$ cat src/rtl/apb_pkg.sv
`default_nettype none
// ============================================================================
// Module : apb_pkg
// Brief  : Shared types and constants for the APB master bridge: the FSM
//          state encoding, the default wait-state timeout, the response
//          record layout, and a helper that sizes the timeout counter.
// Rev    : 1.0
// ============================================================================
package apb_pkg;

    localparam int APB_TIMEOUT_DEFAULT = 16;
    localparam int APB_DATA_W          = 32;

    typedef enum logic [1:0] {
        APB_IDLE   = 2'd0,
        APB_SETUP  = 2'd1,
        APB_ACCESS = 2'd2,
        APB_RESP   = 2'd3
    } apb_mst_st_t;

    typedef struct packed {
        logic [APB_DATA_W-1:0] rdata;
        logic                  err;
        logic                  timeout;
    } apb_rsp_t;

    // Counter width able to hold 0..n; a zero timeout still needs one bit.
    function automatic int apb_cnt_width(input int n);
        if (n <= 0) begin
            return 1;
        end
        return $clog2(n + 1);
    endfunction

endpackage : apb_pkg
`default_nettype wire

$ cat src/rtl/apb_master_bridge.sv
`default_nettype none
// ============================================================================
// Module : apb_master_bridge
// Brief  : Turns a valid/ready command stream into APB3 transfers to a single
//          slave and returns the result on a valid/ready response channel.
//          One transfer in flight at a time; a non-responding slave is cut
//          off after TIMEOUT_CYCLES ACCESS cycles (0 = wait forever).
// Ports  : pclk/preset       - clock, synchronous active-high reset
//          cmd_*             - command channel (valid/ready, write, addr, wdata)
//          rsp_*             - response channel (valid/ready, rdata, err, timeout)
//          psel..pwdata      - APB requester outputs (all registered)
//          pready/pslverr/prdata - APB completer inputs
// Rev    : 1.0
// ============================================================================
module apb_master_bridge
    import apb_pkg::*;
#(
    parameter int          ADDR_W         = 32,
    parameter int          DATA_W         = 32,
    parameter int unsigned TIMEOUT_CYCLES = APB_TIMEOUT_DEFAULT
) (
    input  logic              pclk,
    input  logic              preset,
    // Command channel
    input  logic              cmd_valid,
    output logic              cmd_ready,
    input  logic              cmd_write,
    input  logic [ADDR_W-1:0] cmd_addr,
    input  logic [DATA_W-1:0] cmd_wdata,
    // Response channel
    output logic              rsp_valid,
    input  logic              rsp_ready,
    output logic [DATA_W-1:0] rsp_rdata,
    output logic              rsp_err,
    output logic              rsp_timeout,
    // APB requester
    output logic              psel,
    output logic              penable,
    output logic              pwrite,
    output logic [ADDR_W-1:0] paddr,
    output logic [DATA_W-1:0] pwdata,
    input  logic              pready,
    input  logic              pslverr,
    input  logic [DATA_W-1:0] prdata
);

    localparam logic [1:0] c_st_idle   = APB_IDLE;
    localparam logic [1:0] c_st_setup  = APB_SETUP;
    localparam logic [1:0] c_st_access = APB_ACCESS;
    localparam logic [1:0] c_st_resp   = APB_RESP;

    localparam int              c_cnt_w    = apb_cnt_width(int'(TIMEOUT_CYCLES));
    localparam logic [c_cnt_w-1:0] c_cnt_last = c_cnt_w'(TIMEOUT_CYCLES - 1);
    localparam logic [c_cnt_w-1:0] c_cnt_max  = {c_cnt_w{1'b1}};
    localparam bit              c_to_en    = (TIMEOUT_CYCLES != 0);

    logic [1:0]         r_state;
    logic [c_cnt_w-1:0] r_wait_cnt;
    logic               w_expired;

    // The counter holds the number of ACCESS cycles already spent without
    // pready, so the Nth ACCESS cycle sees N-1 here.
    assign w_expired = c_to_en && (r_wait_cnt == c_cnt_last);

    always_ff @(posedge pclk) begin
        if (preset) begin
            r_state     <= c_st_idle;
            r_wait_cnt  <= '0;
            cmd_ready   <= 1'b0;
            rsp_valid   <= 1'b0;
            rsp_rdata   <= '0;
            rsp_err     <= 1'b0;
            rsp_timeout <= 1'b0;
            psel        <= 1'b0;
            penable     <= 1'b0;
            pwrite      <= 1'b0;
            paddr       <= '0;
            pwdata      <= '0;
        end else begin
            case (r_state)
                c_st_idle: begin
                    if (cmd_valid && cmd_ready) begin
                        pwrite    <= cmd_write;
                        paddr     <= cmd_addr;
                        pwdata    <= cmd_wdata;
                        psel      <= 1'b1;
                        penable   <= 1'b0;
                        cmd_ready <= 1'b0;
                        r_state   <= c_st_setup;
                    end else begin
                        // Covers the first IDLE cycle after reset, where
                        // cmd_ready is still low.
                        cmd_ready <= 1'b1;
                    end
                end

                c_st_setup: begin
                    penable    <= 1'b1;
                    r_wait_cnt <= '0;
                    r_state    <= c_st_access;
                end

                c_st_access: begin
                    if (pready) begin
                        rsp_rdata   <= pwrite ? '0 : prdata;
                        rsp_err     <= pslverr;
                        rsp_timeout <= 1'b0;
                        psel        <= 1'b0;
                        penable     <= 1'b0;
                        rsp_valid   <= 1'b1;
                        r_state     <= c_st_resp;
                    end else if (w_expired) begin
                        rsp_rdata   <= '0;
                        rsp_err     <= 1'b0;
                        rsp_timeout <= 1'b1;
                        psel        <= 1'b0;
                        penable     <= 1'b0;
                        rsp_valid   <= 1'b1;
                        r_state     <= c_st_resp;
                    end else if (r_wait_cnt != c_cnt_max) begin
                        r_wait_cnt <= r_wait_cnt + c_cnt_w'(1);
                    end
                end

                c_st_resp: begin
                    if (rsp_ready) begin
                        rsp_valid <= 1'b0;
                        cmd_ready <= 1'b1;
                        r_state   <= c_st_idle;
                    end
                end

                default: begin
                    r_state <= c_st_idle;
                end
            endcase
        end
    end

endmodule : apb_master_bridge
`default_nettype wire

$ cat config.mk
export PLATFORM = asap7
export DESIGN_NAME = apb_master_bridge
export DESIGN_NICKNAME = d
export VERILOG_FILES = /design/src/rtl/apb_pkg.sv /design/src/rtl/apb_master_bridge.sv
export SDC_FILE = /design/constraint.sdc
export NUM_CORES = 1
export LEC_CHECK = 0
export ABC_AREA = 1
export BUFFER_PORTS_ARGS = -buffer_cell BUFx2_ASAP7_75t_R
export CORE_UTILIZATION = 46
export CORNER = BC
export CTS_CLUSTER_SIZE = 28
export DETAILED_ROUTE_END_ITERATION = 16
export PLACE_DENSITY = 0.76
export SYNTH_ARGS = -nofsm -noshare
export SYNTH_HDL_FRONTEND = slang
export SYNTH_SLANG_ARGS = --single-unit
$ cat constraint.sdc
# times in ps, capacitances in fF
create_clock -name pclk -period 170 [get_ports pclk]
set_clock_uncertainty 15 [all_clocks]
set_input_delay 34 -clock pclk [delete_from_list [all_inputs] [get_ports pclk]]
set_output_delay 34 -clock pclk [all_outputs]
set_load 5 [all_outputs]
==> flow_summary.yaml, run 1 <==
status:
  status: "complete, but fails checks"
  violations: "setup timing"
detailed_routing:
  drtAntennaViolNets: 0
  drt_iter0_drc: 134
  wl_per_cell_um: 1.92
  highest_layer: "M5"
  wl_m3_um: 985
  first_pass_iters: 4
  dr_total_vias: 6435
  remaining_drc_errors: 0
  m4_wirelength_um: 208
  viasPerCell: 6.25
  wl_m2_um: 656
  routed_wl_mm: 1.98
power:
  switching_share_pct: 28.4
  power.switching_mw: 0.724
  finalPower_mw: 2.55
  power_frac_seq_pct: 43.3
  p_comb_share_pct: 30.3
  cellPowerDensity_nw_per_um2: 23700
  p_leak_nw: 78.7
  peakVddDrop_v: 0.00654
  p_int_mw: 1.82
  power.clock.fraction_pct: 26.4
logic_synthesis:
  yosysMostFrequentCell: "OA21x2"
  syn_area_um2: 69.0
  avgSynthCellArea_um2: 0.127
  ys.flop_type: "DFFHQNx1"
  ys_top_cells_by_area: "DFFHQNx1 46%, OA21x2 25%, INVx1 7.0%"
  ys_seq_elements: 110
  synth_cell_types: 23
  ys_async_sr_fraction_pct: 0
  syn_inst: 545
  synth_top_area_cell: "DFFHQNx1"
  yosysSeqAreaShare_pct: 46.5
  synth_common_cells: "170 x OA21x2, 111 x INVx1, 110 x DFFHQNx1"
  yosys_warnings: 1
  syn_nets: 648
  yosysTopAreaCellShare_pct: 46.5
setup_path:
  startpoint_type: "flop"
  reg2reg_depth: 7
  endpoint: "rsp_rdata[3]"
  worstPathArrival_ps: 208
  r2r-end: "rsp_rdata[3]"
  required_ps: 197
  cp-end-kind: "flop"
  r2r_slack_ps: -11
  cp-startpoint: "r_wait_cnt[2]"
  path_max_fanout: 5
  rr_startpoint: "r_wait_cnt[2]"
  criticalPathCategory: "flop to flop"
layout:
  fill_cells: 639
  areaGrowthSynthToFinish_pct: 56.0
  num_antenna_cells: 0
  drive_above_1_share_pct: 67.6
  nets: 1038
clock_network:
  cts_root_buf: "BUFx4"
  clk_latency_ps: 49
  cts_buffers: 9
  cts_buffer_depth: 2
  cts.sinks: 110
  htreeDepth: 3
  clkTransAtPathRegs_ps: 23
  cts_tree: "done"
floorplan:
  std_cell_rows: 45
  start_util_pct: 46.6
  die-area_um2: 203
  die_x_um: 14.3
  core-area_um2: 148
  ioPinCount: 206
  die_h_um: 14.3
global_routing:
  grt_pass1_wl_mm: 2.82
  grt.total_usage_pct: 10.5
  first_global_vias: 6096
  grt_start_max_net_pins: 34
  overflow: 0
timing:
  period_minus_slack_ps: 181
  hold_viol: 0
  fmax_mhz: 5530
  setup_viol: 86
  relSlewSlack_pct: 78.8
  worst_pin_slew_ps: 67.8
  finalSetupTns_ps: -364
  post-route-period-util_pct: 106
  slew_violations: 0
  rsz0062_at_grt: "yes"
  layout_setup_ws_ps: -10.7
run:
  cap_viol_max_count: 0
placed_design:
  gp_congestion: 0.579
  dp_hpwl_mm: 1.19
  portBuffers: 205
hold_path:
  hp-class: "input port to flop"
## critical path, stage by stage (launching register included)
cell and delay [ps]:
DFFHQNx1 49, NOR2x1 15, NAND3x1 15, AOI21x1 18, BUFx3 19, BUFx6f 16
NOR2x2 9, OA21x2 15
## how the worst min path moves through the flow
stage / start / endpoint / slack [ps] / depth (start not counted)
6_report: rsp_ready / r_state[0] / 3 / 5
5_1_grt: pslverr / rsp_err / -0.08 / 4
4_1_cts: cmd_wdata[3] / pwdata[3] / 2 / 4
3_5_place_dp: paddr[26] / paddr[26] / 31 / 2
3_3_place_gp: rsp_err / rsp_err / 31 / 2
2_1_floorplan: r_wait_cnt[3] / r_wait_cnt[3] / 21 / 1
## stage by stage
| step | instances | utilization (%) | hold WS [ps] | area, µm² | setup WS (ps) |
|---|---|---|---|---|---|
| 4_1_cts | 992 | 67.9 | 1.74 | 101 | -8.42 |
| 2_1_floorplan | 545 | - | 20.5 | 69.4 | -9.43 |
| 3_5_place_dp | 836 | 58.7 | 31.1 | 87.0 | -14.9 |
| 3_3_place_gp | 836 | 58.7 | 30.6 | 87.0 | -11.6 |
| 5_1_grt | 1030 | 72.6 | -0.0757 | 108 | -15.6 |
| 6_report | 1030 | 72.6 | 2.73 | 108 | -10.7 |
## power groups by stage
stage / Clock [mW] / Combinational (mW) / Sequential [mW]
finish: 0.672 / 0.773 / 1.10
global route: 0.703 / 0.796 / 1.11
CTS: 0.676 / 0.662 / 1.10
detailed placement: 0 / 0.581 / 1.14
global placement: 0 / 0.576 / 1.14
floorplan: 0 / 0.418 / 1.14
## per-layer routing
layer / vias up / global-route usage, %
M1: 2519 / -
M2: 3275 / 21.5
M3: 498 / 20.9
M4: 143 / 4.02
M5: 0 / 5.14
M6: 0 / 0
M7: - / 0
## layout make-up
| cell class | instances | area (µm²) | share of cell area (%) |
|---|---|---|---|
| timing repair buffer | 420 | 36.7 | 34.0 |
| tap | 90 | 2.62 | 2.44 |
| clock inverter | 2 | 0.190 | 0.176 |
| inverter | 114 | 5.25 | 4.87 |
| clock buffer | 14 | 2.13 | 1.98 |
| multi-input combinational | 280 | 28.8 | 26.7 |
| sequential | 110 | 32.1 | 29.8 |
## cell usage in the layout (no fill, tap or decap), types with 8 or more instances in the layout
master / count
AND4x1: 33
DFFHQNx1: 108
NOR2x1: 35
NOR2x2: 8
BUFx6f: 26
INVx1: 105
BUFx3: 182
BUFx2: 204
BUFx4: 9
OA21x2: 170
## registers in the layout (all words and copies together) (netlist names), 2 cells and up
| signal | count |
|---|---|
| paddr | 32 |
| pwdata | 32 |
| r_wait_cnt | 5 |
| r_state | 2 |
| rsp_rdata | 32 |
## kinds of logic after synthesis
| logic type | count (synthesis) | synth area share [%] |
|---|---|---|
| flops | 110 | 46.5 |
| xor+xnor | 1 | 0.232 |
| simple gates | 92 | 12.8 |
| buf+inv | 155 | 12.7 |
| compound gates | 187 | 27.8 |
## timing repair
action                                 4_1_cts  5_1_grt
hold buffers                               100        0
setup buffers                               37       29
cloned                                       3       10
gates resized for setup                     23      157
setup endpoints to repair                  100      203
pin swaps                                    6       22
endpoints found under the hold margin      104        0
No activity file was read; power rests on OpenSTA's default activity.
==> run 2, diff against run 1 <==
--- a/config.mk
+++ b/config.mk
@@ -7,11 +7,12 @@
 export LEC_CHECK = 0
 export ABC_AREA = 1
 export BUFFER_PORTS_ARGS = -buffer_cell BUFx2_ASAP7_75t_R
-export CORE_UTILIZATION = 46
+export CORE_MARGIN = 1
+export CORE_UTILIZATION = 25
 export CORNER = BC
 export CTS_CLUSTER_SIZE = 28
 export DETAILED_ROUTE_END_ITERATION = 16
-export PLACE_DENSITY = 0.76
+export PLACE_DENSITY = 0.46
 export SYNTH_ARGS = -nofsm -noshare
 export SYNTH_HDL_FRONTEND = slang
 export SYNTH_SLANG_ARGS = --single-unit
==> run 2 against run 1 <==
  * The run still ends with setup timing unresolved
  * Routed wire length down 2.5%
  * Register-to-register slack worse by 8 ps
  * Maximum frequency down 4.1%
  * Global-route usage down 4.2 points
  * Total power down 1.3%
  * Critical endpoint is now paddr[17]
  * Largest cell class unchanged
==> flow_summary.yaml, run 2 (same netlist as run 1, synthesis figures left out) <==
placed_design:
  dp_hpwl_mm: 1.34
  portBuffers: 205
  gp_congestion: 0.542
timing:
  rsz0062_at_grt: "yes"
  layout_setup_ws_ps: -18.3
  period_minus_slack_ps: 188
  slew_violations: 0
  fmax_mhz: 5310
  worst_pin_slew_ps: 47.4
  post-route-period-util_pct: 111
  relSlewSlack_pct: 85.2
  setup_viol: 112
  hold_viol: 0
floorplan:
  die_h_um: 18.6
  die-area_um2: 347
  core-area_um2: 273
  start_util_pct: 25.3
  ioPinCount: 206
  die_x_um: 18.6
  std_cell_rows: 61
power:
  switching_share_pct: 30.1
  cellPowerDensity_nw_per_um2: 23000
  power.switching_mw: 0.758
  p_leak_nw: 77.1
  peakVddDrop_v: 0.00698
  p_comb_share_pct: 30.0
  p_int_mw: 1.76
  finalPower_mw: 2.51
  power.clock.fraction_pct: 26.2
  power_frac_seq_pct: 43.8
layout:
  final_cell_mix: "249 x BUFx2, 177 x BUFx3, 170 x OA21x2"
  nets: 1069
  reg_top3: "paddr x32, pwdata x32, rsp_rdata x32"
  postLayoutCoreUtil_pct: 40.1
  num_antenna_cells: 0
  seqCellArea_um2: 32.1
  drive_above_1_share_pct: 68.4
  multi_input_area_um2: 29.0
  layout_commonest_cell: "BUFx2"
  fill_cells: 1292
  areaGrowthSynthToFinish_pct: 58.6
detailed_routing:
  drt_iter0_drc: 59
  wl_per_cell_um: 1.76
  wl_m2_um: 732
  dr_total_vias: 6268
  first_pass_iters: 4
  m4_wirelength_um: 207
  wl_m3_um: 903
  routed_wl_mm: 1.93
  remaining_drc_errors: 0
  drtAntennaViolNets: 0
  viasPerCell: 5.73
setup_path:
  r2r-end: "paddr[17]"
  path_cells: "BUFx3, AND2x4, NAND2x2, INVx3, BUFx12f, OA21x2"
  criticalPathCategory: "flop to flop"
  path_max_fanout: 24
  cp_slowest_stage_delay_ps: 47
  required_ps: 207
  cp-end-kind: "flop"
  startpoint_type: "flop"
  crit_family: "buffers and inverters"
  worst_path_max_delay_cell: "DFFHQNx2"
  r2r_slack_ps: -18
  rr_startpoint: "r_state[0]"
  worstPathArrival_ps: 225
  crit_buf_inv: 3
  reg2reg_depth: 6
clock_network:
  cts_buffers: 9
  cts_buffer_depth: 2
  clkTransAtPathRegs_ps: 25
  cts_tree: "done"
  cts.sinks: 110
  htreeDepth: 3
  clk_latency_ps: 51
  cts_root_buf: "BUFx4"
hold_path:
  hold_start: "rsp_ready"
  hold_end: "r_state[0]"
  hp-class: "input port to flop"
  min_path_cells: 5
status:
  status: "complete, but fails checks"
  violations: "setup timing"
global_routing:
  first_global_vias: 6114
  grt_pass1_wl_mm: 2.87
  overflow: 0
  grt.total_usage_pct: 6.33
  grt_start_max_net_pins: 34
run:
  cap_viol_max_count: 0
[run 2: cell count changes in the layout (fill, tap and decap cells not counted), sizes merged]
cell and delta:
CKINVDC +1, INV +1, NAND2 +1, BUF +28
[run 2: how the worst max path moves through the flow]
stage	slack (ps)	depth (start not counted)	end	startpoint
final	-18	6	paddr[17]	r_state[0]
after global routing	-20	6	paddr[17]	r_state[0]
after CTS	-10	6	paddr[3]	r_state[0]
after detailed placement	-12	6	paddr[7]	r_state[0]
after global placement	-9	6	paddr[7]	r_state[0]
after floorplan	-9	8	rsp_rdata[10]	r_state[0]
[run 2: timing repair]
item                                    in CTS  in global routing
resized for setup                          107                 34
setup buffers                               36                 17
gates cloned                                 0                  8
hold endpoints to repair                   104                 25
hold buffers                               121                 25
endpoints found under the setup margin     187                210
pin swaps                                   20                 20
[run 2: layout make-up]
| class | instances | area share [%] |
|---|---|---|
| Sequential cell | 110 | 29.3 |
| Clock buffer | 12 | 1.56 |
| Clock inverter | 4 | 0.612 |
| Multi-Input combinational cell | 281 | 26.4 |
| Timing Repair Buffer | 450 | 34.2 |
| Tap cell | 122 | 3.25 |
| Inverter | 114 | 4.66 |
[run 2: worst register-to-register path: stages, from the launching register on]
cell	delay [ps]
DFFHQNx2	47
BUFx3	17
AND2x4	16
NAND2x2	20
INVx3	19
BUFx12f	19
OA21x2	37
[run 2: per-layer routing]
layer,up-vias,part of all wire (%),GRT usage [%]
M4,102,11,3.38
M5,0,4.5,2.09
M1,2582,-,-
M2,3209,38,13.5
M3,375,47,12.2
M7,-,0,0
M6,0,0,0
[run 2: power groups by stage]
stage / Combinational, mW / Clock [mW] / Sequential, mW
floorplan: 0.418 / 0 / 1.14
global placement: 0.586 / 0 / 1.14
detailed placement: 0.588 / 0 / 1.14
CTS: 0.700 / 0.672 / 1.10
global route: 0.782 / 0.699 / 1.10
finish: 0.754 / 0.659 / 1.10
[run 2: per-stage QoR]
stage	hold WS (ps)	TNS (ps)	cell area (µm²)	std cells	worst slack, ps
global route	0.0117	-1660	110	1093	-20.4
finish	1.39	-665	110	1093	-18.3
detailed placement	30.1	-627	88.3	871	-11.7
floorplan	20.5	-320	69.4	545	-9.43
global placement	29.1	-590	88.3	871	-9.36
CTS	0.0155	-451	104	1043	-9.97
==> run 3, diff against run 2 <==
--- a/config.mk
+++ b/config.mk
@@ -6,13 +6,16 @@
 export NUM_CORES = 1
 export LEC_CHECK = 0
 export ABC_AREA = 1
-export BUFFER_PORTS_ARGS = -buffer_cell BUFx2_ASAP7_75t_R
+export BUFFER_PORTS_ARGS = -buffer_cell BUFx4_ASAP7_75t_R
+export CELL_PAD_IN_SITES_DETAIL_PLACEMENT = 1
+export CELL_PAD_IN_SITES_GLOBAL_PLACEMENT = 1
 export CORE_MARGIN = 1
 export CORE_UTILIZATION = 25
 export CORNER = BC
 export CTS_CLUSTER_SIZE = 28
 export DETAILED_ROUTE_END_ITERATION = 16
-export PLACE_DENSITY = 0.46
+export PLACE_DENSITY = 0.58
 export SYNTH_ARGS = -nofsm -noshare
 export SYNTH_HDL_FRONTEND = slang
 export SYNTH_SLANG_ARGS = --single-unit
+export TNS_END_PERCENT = 10
==> run 3 against run 2 <==
  * The flow still finishes with violations (setup timing)
  * Sequential cell count did not move
  * Critical path depth rose by 1
  * Sequential share of layout area fell by 0.50 points
  * Critical path type unchanged
==> flow_summary.yaml, run 3 (same netlist as run 1, synthesis figures left out) <==
clock_network:
  cts_tree: "done"
  clk_latency_ps: 51
  cts.sinks: 110
  cts_buffer_depth: 2
  cts_buffers: 9
  cts_root_buf: "BUFx4"
  htreeDepth: 3
  clkTransAtPathRegs_ps: 25
timing:
  worst_pin_slew_ps: 62.7
  finalSetupTns_ps: -652
  whs_ps: 4.91
  post-route-period-util_pct: 107
  slew_violations: 0
  rsz0062_at_grt: "yes"
  hold_viol: 0
  fmax_mhz: 5510
  layout_setup_ws_ps: -11.5
  period_minus_slack_ps: 182
  relSlewSlack_pct: 80.4
  setup_viol: 115
power:
  p_leak_nw: 81.6
  peakVddDrop_v: 0.00665
  cellPowerDensity_nw_per_um2: 23300
setup_path:
  path_max_fanout: 7
  worst_path_max_delay_cell: "DFFHQNx2"
  crit_family: "flip-flops"
  cp-end-kind: "flop"
  path_common_cell: "NOR2x1"
  worstPathArrival_ps: 210
  crit_buf_inv: 3
  cp_slowest_stage_delay_ps: 52
  required_ps: 199
  path_cells: "INVx2, NOR2x1, INVx1, AOI21x1, BUFx6f, NOR2x1, OA21x2"
  criticalPathCategory: "flop to flop"
  rr_startpoint: "r_state[0]"
  cp-startpoint: "r_state[0]"
  startpoint_type: "flop"
layout:
  drive_above_1_share_pct: 70.4
  num_antenna_cells: 0
  areaGrowthSynthToFinish_pct: 61.5
  final_cell_mix: "170 x OA21x2, 119 x BUFx6f, 112 x BUFx4"
  layout_commonest_cell: "OA21x2"
  postLayoutCoreUtil_pct: 40.8
  reg_top3: "paddr x32, pwdata x32, rsp_rdata x32"
  nets: 974
detailed_routing:
  remaining_drc_errors: 0
  drtAntennaViolNets: 0
  dr_total_vias: 5718
  drt_iter0_drc: 37
  wl_per_cell_um: 1.91
  viasPerCell: 5.73
  first_pass_iters: 3
  routed_wl_mm: 1.91
floorplan:
  ioPinCount: 206
  core-area_um2: 273
  die_x_um: 18.6
  start_util_pct: 25.3
  std_cell_rows: 61
  die-area_um2: 347
  die_h_um: 18.6
run:
  cap_viol_max_count: 0
global_routing:
  first_global_vias: 6127
  overflow: 0
  grt_pass1_wl_mm: 3.01
  grt_start_max_net_pins: 38
  grt.total_usage_pct: 6.73
placed_design:
  gp_congestion: 0.530
  portBuffers: 205
  dp_hpwl_mm: 1.40
hold_path:
  hold_start: "rsp_ready"
  hp-class: "input port to flop"
status:
  violations: "setup timing"
  status: "complete, but fails checks"
run 3: cell types whose count changed in the layout (fill, tap and decap cells not counted), moves of 2 or more:
cell,previous run,this run
BUFx3,177,30
INVx2,4,50
BUFx4,9,112
INVx1,108,63
BUFx2,249,100
INVx6,3,1
BUFx6f,19,119
BUFx4f,3,1
run 3: worst paths after layout:
check / endpoint / slack (ps) / cells past startpoint
worst max register to register: rsp_rdata[5] / -12 / 7
worst min-delay path: r_state[0] / 5 / 5
worst max-delay path: rsp_rdata[5] / -12 / 7
worst min register to register: rsp_err / 33 / 2
run 3: cell type report:
type                    count  area, µm²
well taps                 122       3.56
repair buffers            356       38.7
clock inverters             4      0.685
clock buffers              12       1.82
flip-flops and latches    110       32.1
inverters                 114       5.74
fillers                  1667        162
multi-input cells         280       28.9
run 3: worst register-to-register path, delay by kind of cell, from the launching register on:
kind	cells	stage delay (ps)
AOI/OAI and AO/OA	2	38
buffers and inverters	3	48
DFF	1	52
and+or+nand+nor	2	21
run 3: power by group:
part           internal (mW)  switching (mW)
logic                  0.449           0.356
clock network          0.310           0.369
registers               1.08          0.0353
total                   1.84           0.761
run 3: routing by layer:
layer	wire length (µm)	share of wire [%]	GRT usage, %
M7	0	0	0
M6	0	0	0
M5	106	5.6	2.47
M4	192	10	3.56
M3	885	46	13.4
M2	725	38	13.6
run 3: metrics by stage:
step / cells / total power [mW] / area, µm² / setup WS, ps
after floorplan: 545 / 1.56 / 69.3 / -9.43
after global placement: 869 / 1.80 / 93.9 / -22.0
after detailed placement: 869 / 1.81 / 93.9 / -21.6
after CTS: 990 / 2.58 / 108 / -10.4
after global routing: 998 / 2.68 / 111 / -17.0
final: 998 / 2.60 / 111 / -11.5
run 3: what timing repair did:
item,CTS,global route
resized for setup,203,78
setup buffers,5,6
hold endpoints to repair,103,0
pin swaps,14,17
setup endpoints to repair,195,211
cloned,0,2
hold buffers,100,0
